===== src/rtl/div_seq_32.sv =====
// Sequential restoring divider: one shared 32-bit ripple subtractor, one quotient bit per cycle.
// Unsigned quotient/remainder with a start/done handshake and a divide-by-zero flag.

module sub_32 (
    input  logic [31:0] in0,
    input  logic [31:0] in1,
    input  logic        bin,
    output logic [31:0] diff,
    output logic        bout
);
    logic [32:0] borrow;

    // NOTE: every variable assigned in always_comb gets a value on all paths, so no latch is inferred.
    always_comb begin
        borrow    = '0;
        diff      = '0;
        borrow[0] = bin;
        for (int i = 0; i < 32; i++) begin
            diff[i]     = in0[i] ^ in1[i] ^ borrow[i];
            borrow[i+1] = (~in0[i] & in1[i]) | (~(in0[i] ^ in1[i]) & borrow[i]);
        end
        bout = borrow[32];
    end
endmodule

module div_seq_32 #(
    parameter logic [31:0] DBZ_QUOT = 32'hFFFF_FFFF
) (
    input  logic        clk,
    input  logic        rst,
    input  logic        start,
    input  logic [31:0] dividend,
    input  logic [31:0] divisor,
    output logic        busy,
    output logic        done,
    output logic        div_by_zero,
    output logic [31:0] quotient,
    output logic [31:0] remainder
);
    typedef enum logic [1:0] {
        IDLE = 2'b00,
        RUN  = 2'b01,
        DONE = 2'b10
    } state_t;

    state_t      state_q, state_d;
    logic [4:0]  count_q, count_d;
    logic [31:0] d_q, d_d;
    logic [31:0] q_q, q_d;
    logic [31:0] r_q, r_d;
    logic [31:0] quotient_q, quotient_d;
    logic [31:0] remainder_q, remainder_d;
    logic        done_q, done_d;
    logic        dbz_q, dbz_d;

    logic [31:0] sub_in0;
    logic [31:0] sub_diff;
    logic        sub_bout;
    logic        ok;
    logic [31:0] r_next;
    logic [31:0] q_next;

    // The partial remainder shifted left by one, with the next dividend bit appended.
    assign sub_in0 = {r_q[30:0], q_q[31]};

    sub_32 u_sub (
        .in0  (sub_in0),
        .in1  (d_q),
        .bin  (1'b0),
        .diff (sub_diff),
        .bout (sub_bout)
    );

    // A set r_q[31] means the shifted value exceeds 32 bits and is therefore larger than any divisor.
    assign ok     = r_q[31] | ~sub_bout;
    assign r_next = ok ? sub_diff : sub_in0;
    assign q_next = {q_q[30:0], ok};

    always_comb begin
        state_d     = state_q;
        count_d     = count_q;
        d_d         = d_q;
        q_d         = q_q;
        r_d         = r_q;
        quotient_d  = quotient_q;
        remainder_d = remainder_q;
        done_d      = 1'b0;
        dbz_d       = dbz_q;

        case (state_q)
            IDLE: begin
                if (start) begin
                    d_d     = divisor;
                    q_d     = dividend;
                    r_d     = '0;
                    count_d = '0;
                    if (divisor == '0) begin
                        state_d     = DONE;
                        quotient_d  = DBZ_QUOT;
                        remainder_d = dividend;
                        dbz_d       = 1'b1;
                        done_d      = 1'b1;
                    end else begin
                        state_d = RUN;
                        dbz_d   = 1'b0;
                    end
                end
            end
            RUN: begin
                r_d = r_next;
                q_d = q_next;
                if (count_q == 5'd31) begin
                    state_d     = DONE;
                    count_d     = '0;
                    quotient_d  = q_next;
                    remainder_d = r_next;
                    done_d      = 1'b1;
                end else begin
                    count_d = count_q + 5'd1;
                end
            end
            DONE: begin
                state_d = IDLE;
            end
            default: begin
                state_d = IDLE;
                count_d = '0;
            end
        endcase
    end

    // NOTE: sequential state uses non-blocking assignments so every flop samples pre-edge values.
    always_ff @(posedge clk) begin
        if (rst) begin
            state_q     <= IDLE;
            count_q     <= '0;
            d_q         <= '0;
            q_q         <= '0;
            r_q         <= '0;
            quotient_q  <= '0;
            remainder_q <= '0;
            done_q      <= 1'b0;
            dbz_q       <= 1'b0;
        end else begin
            state_q     <= state_d;
            count_q     <= count_d;
            d_q         <= d_d;
            q_q         <= q_d;
            r_q         <= r_d;
            quotient_q  <= quotient_d;
            remainder_q <= remainder_d;
            done_q      <= done_d;
            dbz_q       <= dbz_d;
        end
    end

    assign busy        = (state_q == RUN) || (state_q == DONE);
    assign done        = done_q;
    assign div_by_zero = dbz_q;
    assign quotient    = quotient_q;
    assign remainder   = remainder_q;
endmodule


===== config.mk =====
export PLATFORM = ihp-sg13g2
export DESIGN_NAME = div_seq_32
export DESIGN_NICKNAME = d
export VERILOG_FILES = /design/src/rtl/div_seq_32.sv
export SDC_FILE = /design/constraint.sdc
export NUM_CORES = 1
export LEC_CHECK = 0
export BUFFER_PORTS_ARGS = -buffer_cell sg13g2_buf_4
export CAP_MARGIN = 10
export CORE_ASPECT_RATIO = 1.1
export CORE_UTILIZATION = 45
export CTS_CLUSTER_DIAMETER = 80
export CTS_CLUSTER_SIZE = 8
export DETAILED_ROUTE_END_ITERATION = 16
export HOLD_SLACK_MARGIN = 0.05
export PLACE_DENSITY = 0.65
export REMOVE_ABC_BUFFERS = 1
export SLEW_MARGIN = 20
export SYNTH_ARGS = -nofsm -noshare
export SYNTH_HDL_FRONTEND = slang
export SYNTH_SLANG_ARGS = --single-unit

===== constraint.sdc =====
create_clock -name clk -period 3 [get_ports clk]
set_input_delay 0 -clock clk [delete_from_list [all_inputs] [get_ports clk]]
set_output_delay 0 -clock clk [all_outputs]
set_load 0.01 [all_outputs]

==> impl_metrics.ini, run 1 <==
[outcome]
status = finished with violations
violations = fanout limit

[setup_path]
cp.required_ns = 3.23
cp-start-kind = register
crit_type = reg -> reg
r2r_cells = 13
reg2reg_to = remainder[27]
critPathCapture = remainder[27]
crit_path_end_kind = register
crit_arrival_ns = 2.66
crit_start = r_q[0]
slowest_delay_ns = 0.24
critPathMaxFanout = 8
crit_chain = nor2b_2 > a21oi_1 > a221oi_1 > o21ai_1 > o21ai_1 > a21o_2 > a21o_2 > a221oi_1 > buf_2 > buf_1 > nor4_2 > mux2_1 > a221oi_1
cp_common_cell = a221oi_1
critPathSlowestCell = dfrbpq_1
r2r_start = r_q[0]
rrSetupSlack_ns = 0.57

[final_layout]
antenna_cells = 0
nNetsFinal = 1709
seq_area_mm2 = 0.008279
areaGrowthSynthToFinish_pct = 30.33
final_common_cell = nand2_1
final_cell_mix = nand2_1 (171), dfrbpq_1 (169), tiehi (169)
multi_input_area_mm2 = 0.008397
drive_gt1_share_pct = 12.07
fillerInstances = 2196

[yosys]
synth_cells = 1227
synth_cell_types = 38
ys_ff_latch = 169
ys.warnings.count = 1
syn-cell-area_mm2 = 0.01817
synth_top_area_share_pct = 45.56
synthTopCellsByArea = dfrbpq_1 (46%), a21oi_1 (7.4%), nand2_1 (6.8%), a221oi_1 (5.2%), buf_1 (3.9%)
syn_avg_cell_area_um2 = 14.81
yosysTopAreaCell = dfrbpq_1
ys_seq_area_share_pct = 45.56

[placed_design]
dp_hpwl_mm = 30.77
routabilityCongestion = 0.4840
place_ws_ns = 0.5529
port_buffers = 133

[floorplan]
die_width_um = 226.6
initial_utilization_pct = 45.75
die_h_um = 245.8
die_area_mm2 = 0.05569
nWellTaps = 0
pin_count = 134
core.rowCount = 55
core_mm2 = 0.03972

[timing]
setup_ws_ns = 0.5681
fin_crit_sh_pct = 81.06
worst_pin_slew_ns = 0.4980
max_freq_mhz = 411.2
finalCriticalPeriod_ns = 2.432
clock_skew_ns = 0.01686
drv_fanout = 1
relSlewSlack_pct = 80.14
hold_viol_final = 0
grt_setup_unrepaired = false
final_max_slew_viol_count = 0
setup_viol = 0

[clocking]
cts.reportedPaths.clkPinSlew_ns = 0.03
cts_tree = built
cts_resized = 0
cts_made_buffers = 49
postCtsSetupBuffers = 0
ctsHoldBuffers = 67
clock_latency_ns = 0.38
ctsRootBufferMaster = buf_8
cts-htree-levels = 5
clock_path_buffers = 3
cts_sinks = 169

[power]
seq_power_share_pct = 48.0
p_per_area_mw_per_mm2 = 288.0
intPower_mw = 5.313
p_comb_share_pct = 17.5
switching_share_pct = 22.09
clockPowerShare_pct = 34.6
total_power_mw = 6.821
power.switching_mw = 1.507
vdd_drop_max_mv = 6.688
p_leak_nw = 1135

[route]
drc = 0
finalWirelength_mm = 39.72
drt_iter0_markers = 434
drtAntennaViolNets = 0
vias_per_cell = 5.700
wl_metal3_mm = 17.41
vias = 9400
wl_per_cell_um = 24.09
wl_metal4_mm = 1.133
wl_metal2_mm = 21.18
top_layer_used = Metal4
firstDrtPassIters = 5

[global_routing]
antenna_found_initial = 0
grt_util_all_layers_pct = 9.446
grt_pass1_wl_mm = 62.51
grt-ovfl-total = 0
grt_max_degree = 17
grt_pass1_vias = 9710

[min_path]
hp-start = divisor[17]
hp-class = in -> reg

[job]
drv_cap = 0
## per-stage QoR
step,area [µm²],utilization [%],TNS (ns),hold WS (ns),cells
5_1_grt,23680,59.63,0,0.1522,1649
2_1_floorplan,18290,-,-69.50,0.05272,1280
4_1_cts,23680,59.63,0,0.1335,1649
3_3_place_gp,21040,52.96,0,0.1762,1524
6_report,23680,59.63,0,0.1805,1649
3_5_place_dp,21040,52.96,0,0.1763,1524
## kinds of logic (layout without fill, tap and decap cells)
family	count (synthesis)	after routing	share of synthesized area, %
DFF	169	169	45.56
other	1	169	0.03994
and+or+nand+nor	512	512	24.29
xor gates and xnor gates	31	31	2.476
muxes	10	10	0.9985
AOI/OAI and AO/OA	317	317	18.44
buffers and inverters	187	441	8.188
## critical path, delay by kind of cell (launching register included)
kind            cells  cell delay, ns
compound gates      8            1.18
buf+inv             2            0.33
flops               1            0.24
mux                 1            0.20
simple gates        2            0.35
## metal layers
layer   vias to the layer above  track usage [%]
Metal1                     4995                -
Metal4                        0           0.1939
Metal3                      177            14.93
Metal2                     4228            23.49
Metal5                        -                0
## worst min-delay path by stage
stage	endpoint	slack [ns]	depth (start not counted)
after global routing	d_q[17]	0.15	4
after detailed placement	d_q[2]	0.18	3
after global placement	d_q[26]	0.18	3
after CTS	d_q[17]	0.13	4
final	d_q[17]	0.18	4
after floorplan	count_q[0]	0.05	1
## cells in the mapped netlist (all sizes together)
cell type	number
nand2	171
dfrbpq	169
a21oi	151
buf	115
nor2	79
nor3	79
inv	72
o21ai	70
a221oi	65
nand2b	58
nor2b	43
a21o	25
xnor2	23
or3	20
nand3	15
nor4	14
or2	12
mux2	10
xor2	8
a22oi	6
nand3b	6
and2	5
nand4	5
and3	2
or4	2
and4	1
tiehi	1
## state kept, by name (all words and copies together) (netlist names)
register	count
count_q	5
remainder	32
state_q	2
r_q	32
div_by_zero	1
quotient	32
q_q	32
d_q	32
done	1
## cell type report
cell class,count,area share [%]
tie,169,5.179
sequential,169,34.96
timing repair buffer,311,16.20
multi-input combinational,870,35.46
clock inverter,9,0.2068
clock buffer,49,6.351
inverter,72,1.655
## power groups by stage
stage / Clock (mW) / Combinational, mW / Sequential [mW]
global route: 2.48 / 1.32 / 3.28
detailed placement: 0 / 1.12 / 3.30
floorplan: 0 / 0.812 / 3.27
finish: 2.36 / 1.19 / 3.27
CTS: 2.38 / 1.19 / 3.27
global placement: 0 / 1.11 / 3.29
Power figures use the tool's default switching activity.
==> run 2: changes to the inputs <==
==> constraint.sdc (replaced) <==
create_clock -name clk -period 2.49 [get_ports clk]
set_input_delay 0 -clock clk [delete_from_list [all_inputs] [get_ports clk]]
set_output_delay 0 -clock clk [all_outputs]
set_load 0.01 [all_outputs]
==> impl_metrics.ini, run 2 (synthesis results as in run 1) <==
[route]
wl_metal4_mm = 1.463
wl_per_cell_um = 24.31
drc = 0
drtAntennaViolNets = 0
wl_metal2_mm = 21.47
drt_iter0_markers = 513
vias_per_cell = 5.792
firstDrtPassIters = 5
wl_metal3_mm = 17.58
vias = 9656
finalWirelength_mm = 40.52

[final_layout]
antenna_cells = 0
nNetsFinal = 1727
drive_gt1_share_pct = 12.72
multi_input_area_mm2 = 0.008397
stdcell_area_mm2 = 0.02393
fillerInstances = 2172
seq_area_mm2 = 0.008283
final_cell_mix = nand2_1 (171), tiehi (169), dfrbpq_1 (167)
final_common_cell = nand2_1
layoutNonFillerInstCount = 1667
areaGrowthSynthToFinish_pct = 31.68

[global_routing]
grt_max_degree = 17
grt-ovfl-total = 0
grt_pass1_vias = 9842
antenna_found_initial = 0
grt_util_all_layers_pct = 9.639
grt_pass1_wl_mm = 63.71

[placed_design]
routabilityCongestion = 0.4839
placedCellCount = 1532
dp_hpwl_mm = 31.35
port_buffers = 133
post_dp_cell_area_mm2 = 0.02113

[clocking]
cts_tree = built
cts_made_buffers = 49
clock_latency_ns = 0.37
clock_path_buffers = 3
ctsRootBufferMaster = buf_8
cts.reportedPaths.clkPinSlew_ns = 0.03
cts-htree-levels = 5
cts_sinks = 169

[job]
drv_cap = 0

[setup_path]
crit_path_end_kind = register
cpLargestDelayFamily = compound AO/OA/AOI/OAI gates
critPathSlowestCell = dfrbpq_1
cp.required_ns = 2.72
cp-start-kind = register
r2r_start = q_q[31]
rrSetupSlack_ns = 0.18
crit_type = reg -> reg
slowest_delay_ns = 0.20
path_depth = 14
cp_common_cell = o21ai_1
crit_chain = nand2b_2 > o21ai_1 > a221oi_1 > o21ai_1 > o21ai_1 > a21o_2 > a21o_2 > a221oi_1 > buf_2 > buf_4 > buf_4 > o21ai_1 > a21o_1 > a221oi_1
crit_arrival_ns = 2.54
reg2reg_to = remainder[22]
critPathMaxFanout = 8
cp_num_buf_inv = 3
r2r_cells = 14

[timing]
hold_ws_ns = 0.1852
clock_skew_ns = 0.007603
final_max_slew_viol_count = 0
relSlewSlack_pct = 74.77
tns_ns = 0
setup_viol = 0
worst_pin_slew_ns = 0.6327
max_freq_mhz = 432.4
finalCriticalPeriod_ns = 2.313
hold_viol_final = 0
fin_crit_sh_pct = 92.89
drv_fanout = 1
grt_setup_unrepaired = false

[floorplan]
core.rowCount = 55
core_mm2 = 0.03972
nWellTaps = 0
die_area_mm2 = 0.05569
die_width_um = 226.6
pin_count = 134
die_h_um = 245.8
initial_utilization_pct = 45.75

[power]
switching_share_pct = 22.09
total_power_mw = 8.292
power.switching_mw = 1.832
p_per_area_mw_per_mm2 = 346.6
vdd_drop_max_mv = 11.66
clockPowerShare_pct = 34.1
p_comb_share_pct = 18.3
intPower_mw = 6.459
seq_power_share_pct = 47.5
p_leak_nw = 1130

[min_path]
hold_end = d_q[2]
holdPathStages = 4
hp-start = divisor[2]
hp-class = in -> reg

[outcome]
status = finished with violations
violations = fanout limit
## run 2: changes by cell type in the layout (fill, tap and decap cells not counted)
cell,previous run,this run
buf_1,108,111
buf_2,3,8
buf_4,133,136
buf_8,33,35
dfrbpq_1,169,167
dfrbpq_2,0,2
dlygate4sd3_1,67,72
inv_1,81,80
inv_2,0,1
## run 2: metal layers
metal	part of all wire (%)	global-route usage [%]	vias to the layer above
Metal3	43	15.05	242
Metal1	-	-	5042
Metal5	0	0	-
Metal4	3.6	0.2404	0
Metal2	53	24.16	4372
## run 2: timing repair
item | CTS | global route
endpoints found under the hold margin | 104 | 0
resized for setup | 0 | 10
setup buffers | 0 | 5
hold buffers | 72 | 0
endpoints found under the setup margin | 0 | 47
## run 2: per-stage QoR
| step | setup WS [ns] | util, % |
|---|---|---|
| 4_1_cts | 0.02447 | 60.06 |
| 3_3_place_gp | 0.1583 | 53.19 |
| 2_1_floorplan | -1.381 | - |
| 6_report | 0.1771 | 60.25 |
| 5_1_grt | 0.003910 | 60.25 |
| 3_5_place_dp | 0.01812 | 53.19 |
## run 2: worst max-delay path by stage
stage / startpoint / to
6_report: q_q[31] / remainder[22]
5_1_grt: r_q[3] / remainder[22]
4_1_cts: q_q[31] / remainder[7]
3_5_place_dp: q_q[31] / remainder[7]
3_3_place_gp: r_q[0] / remainder[10]
2_1_floorplan: r_q[4] / remainder[25]
## run 2: tightest hold or removal path, delay by kind of cell
family	cells	cell delay [ns]
AO/OA/AOI/OAI	1	0.05
buffers and inverters	2	0.44
AND/OR/NAND/NOR	1	0.03
## run 2: final cells by class
| cell class | count | share of cell area, % |
|---|---|---|
| inverter | 72 | 1.645 |
| tie | 169 | 5.126 |
| clock buffer | 49 | 6.286 |
| clock inverter | 9 | 0.2047 |
| multi-input combinational | 870 | 35.09 |
| sequential | 169 | 34.61 |
| timing repair buffer | 329 | 17.03 |
## run 2: power by group through the flow
stage / Clock (mW) / Combinational (mW) / Sequential, mW
after floorplan: 0 / 0.979 / 3.94
after global placement: 0 / 1.36 / 3.96
after detailed placement: 0 / 1.38 / 3.97
after CTS: 2.86 / 1.46 / 3.94
after global routing: 2.99 / 1.67 / 3.95
final: 2.83 / 1.52 / 3.94
==> run 3: changes to the inputs <==
--- a/config.mk
+++ b/config.mk
@@ -7,8 +7,8 @@
 export LEC_CHECK = 0
 export BUFFER_PORTS_ARGS = -buffer_cell sg13g2_buf_4
 export CAP_MARGIN = 10
-export CORE_ASPECT_RATIO = 1.1
 export CORE_UTILIZATION = 45
+export CTS_BUF_LIST = sg13g2_buf_16
 export CTS_CLUSTER_DIAMETER = 80
 export CTS_CLUSTER_SIZE = 8
 export DETAILED_ROUTE_END_ITERATION = 16
==> impl_metrics.ini, run 3 (synthesis results as in run 1) <==
[outcome]
status = finished with violations
violations = fanout limit

[clocking]
cts.reportedPaths.clkPinSlew_ns = 0.02
clock_latency_ns = 0.29
cts-htree-levels = 5
clock_path_buffers = 3
cts_tree = built
cts_made_buffers = 49
ctsRootBufferMaster = buf_16
cts_sinks = 169

[floorplan]
die_width_um = 236.0
die_area_mm2 = 0.05567
core.rowCount = 52
core_mm2 = 0.03944
nWellTaps = 0
pin_count = 134
initial_utilization_pct = 46.08
die_h_um = 236.0

[timing]
setup_viol = 0
worst_pin_slew_ns = 0.4712
setup_ws_ns = 0.1432
relSlewSlack_pct = 81.21
hold_viol_final = 0
hold_ws_ns = 0.09843
drv_fanout = 1
grt_setup_unrepaired = false
final_max_slew_viol_count = 0
finalCriticalPeriod_ns = 2.347
fin_crit_sh_pct = 94.25
clock_skew_ns = 0.006402
tns_ns = 0
max_freq_mhz = 426.1

[global_routing]
grt-ovfl-total = 0
antenna_found_initial = 0
grt_max_degree = 17
grt_pass1_wl_mm = 62.13
grt_util_all_layers_pct = 9.475
grt_pass1_vias = 9576

[setup_path]
cpLargestDelayFamily = compound AO/OA/AOI/OAI gates
cp_num_buf_inv = 4
crit_type = reg -> reg
reg2reg_to = remainder[23]
r2r_start = r_q[3]
r2r_cells = 15
crit_path_end_kind = register
critPathSlowestCell = a221oi_1
cp.required_ns = 2.64
slowest_delay_ns = 0.23
cp_common_cell = o21ai_1
crit_arrival_ns = 2.49
rrSetupSlack_ns = 0.14
critPathMaxFanout = 7
crit_chain = xor2_1 > nor4_2 > nand2b_1 > o21ai_1 > o21ai_1 > buf_2 > a21o_2 > a21o_2 > a221oi_1 > buf_8 > buf_8 > buf_1 > o21ai_1 > a21o_1 > a221oi_1
cp-start-kind = register

[route]
drc = 0
firstDrtPassIters = 5
vias_per_cell = 5.741
drtAntennaViolNets = 0
vias = 9525
drt_iter0_markers = 457
wl_metal3_mm = 17.33
wl_per_cell_um = 24.07
finalWirelength_mm = 39.93
wl_metal4_mm = 1.182
wl_metal2_mm = 21.38

[power]
power.switching_mw = 1.964
intPower_mw = 7.426
clockPowerShare_pct = 41.8
total_power_mw = 9.391
p_leak_nw = 1089
switching_share_pct = 20.91
p_per_area_mw_per_mm2 = 381.8
vdd_drop_max_mv = 20.34
p_comb_share_pct = 16.2
seq_power_share_pct = 42.0

[min_path]
hold_end = count_q[4]
hp-start = start
hp-class = in -> reg
holdPathStages = 4

[placed_design]
placedCellCount = 1530
routabilityCongestion = 0.4891
post_dp_cell_area_mm2 = 0.02115
port_buffers = 133
place_ws_ns = 0.1164
dp_hpwl_mm = 30.60

[final_layout]
final_cell_mix = nand2_1 (171), tiehi (169), dfrbpq_1 (164)
final_common_cell = nand2_1
drive_gt1_share_pct = 13.02
nNetsFinal = 1719
fin_util_pct = 62.37
areaGrowthSynthToFinish_pct = 35.36
antenna_cells = 0
stdcell_area_mm2 = 0.02460
layoutNonFillerInstCount = 1659

[job]
drv_cap = 0
## run 3: worst register-to-register path, delay by kind of cell (launching register included)
family	cells	stage delay [ns]
xor+xnor	1	0.14
flops	1	0.22
buf+inv	4	0.48
simple gates	2	0.25
compound gates	8	1.13
## run 3: timing repair
action | CTS | global route
setup buffers | 0 | 4
endpoints found under the setup margin | 0 | 14
hold buffers | 67 | 0
gates resized for setup | 0 | 10
endpoints found under the hold margin | 97 | 0
## run 3: how the worst max path moves through the flow
stage | slack [ns] | start | end | cells after the start
floorplan | -1.38 | r_q[4] | remainder[25] | 11
global placement | 0.17 | r_q[0] | remainder[25] | 12
detailed placement | 0.12 | r_q[0] | remainder[2] | 14
CTS | 0.1 | r_q[0] | remainder[2] | 14
global route | 0.001 | q_q[31] | remainder[2] | 15
finish | 0.14 | r_q[3] | remainder[23] | 15
## run 3: per-layer routing
metal / up-vias / GRT usage, % / part of all wire [%]
Metal2: 4316 / 23.51 / 54
Metal5: - / 0 / 0.098
Metal3: 193 / 15.05 / 43
Metal4: 3 / 0.1561 / 3.0
Metal1: 5013 / - / -
## run 3: power groups by stage
stage / sequential, mW / clock, mW / combinational (mW)
floorplan: 3.94 / 0 / 0.979
detailed placement: 3.97 / 0 / 1.39
finish: 3.95 / 3.93 / 1.52
global placement: 3.97 / 0 / 1.37
CTS: 3.94 / 3.97 / 1.46
global route: 3.96 / 4.09 / 1.67
## run 3: layout make-up
cell class	count	area [µm²]
Inverter	72	393.7
Clock buffer	49	2223
Fill cell	2106	14840
Clock inverter	9	48.99
Multi-Input combinational cell	870	8412
Tie cell	169	1227
Timing Repair Buffer	321	4004
Sequential cell	169	8288
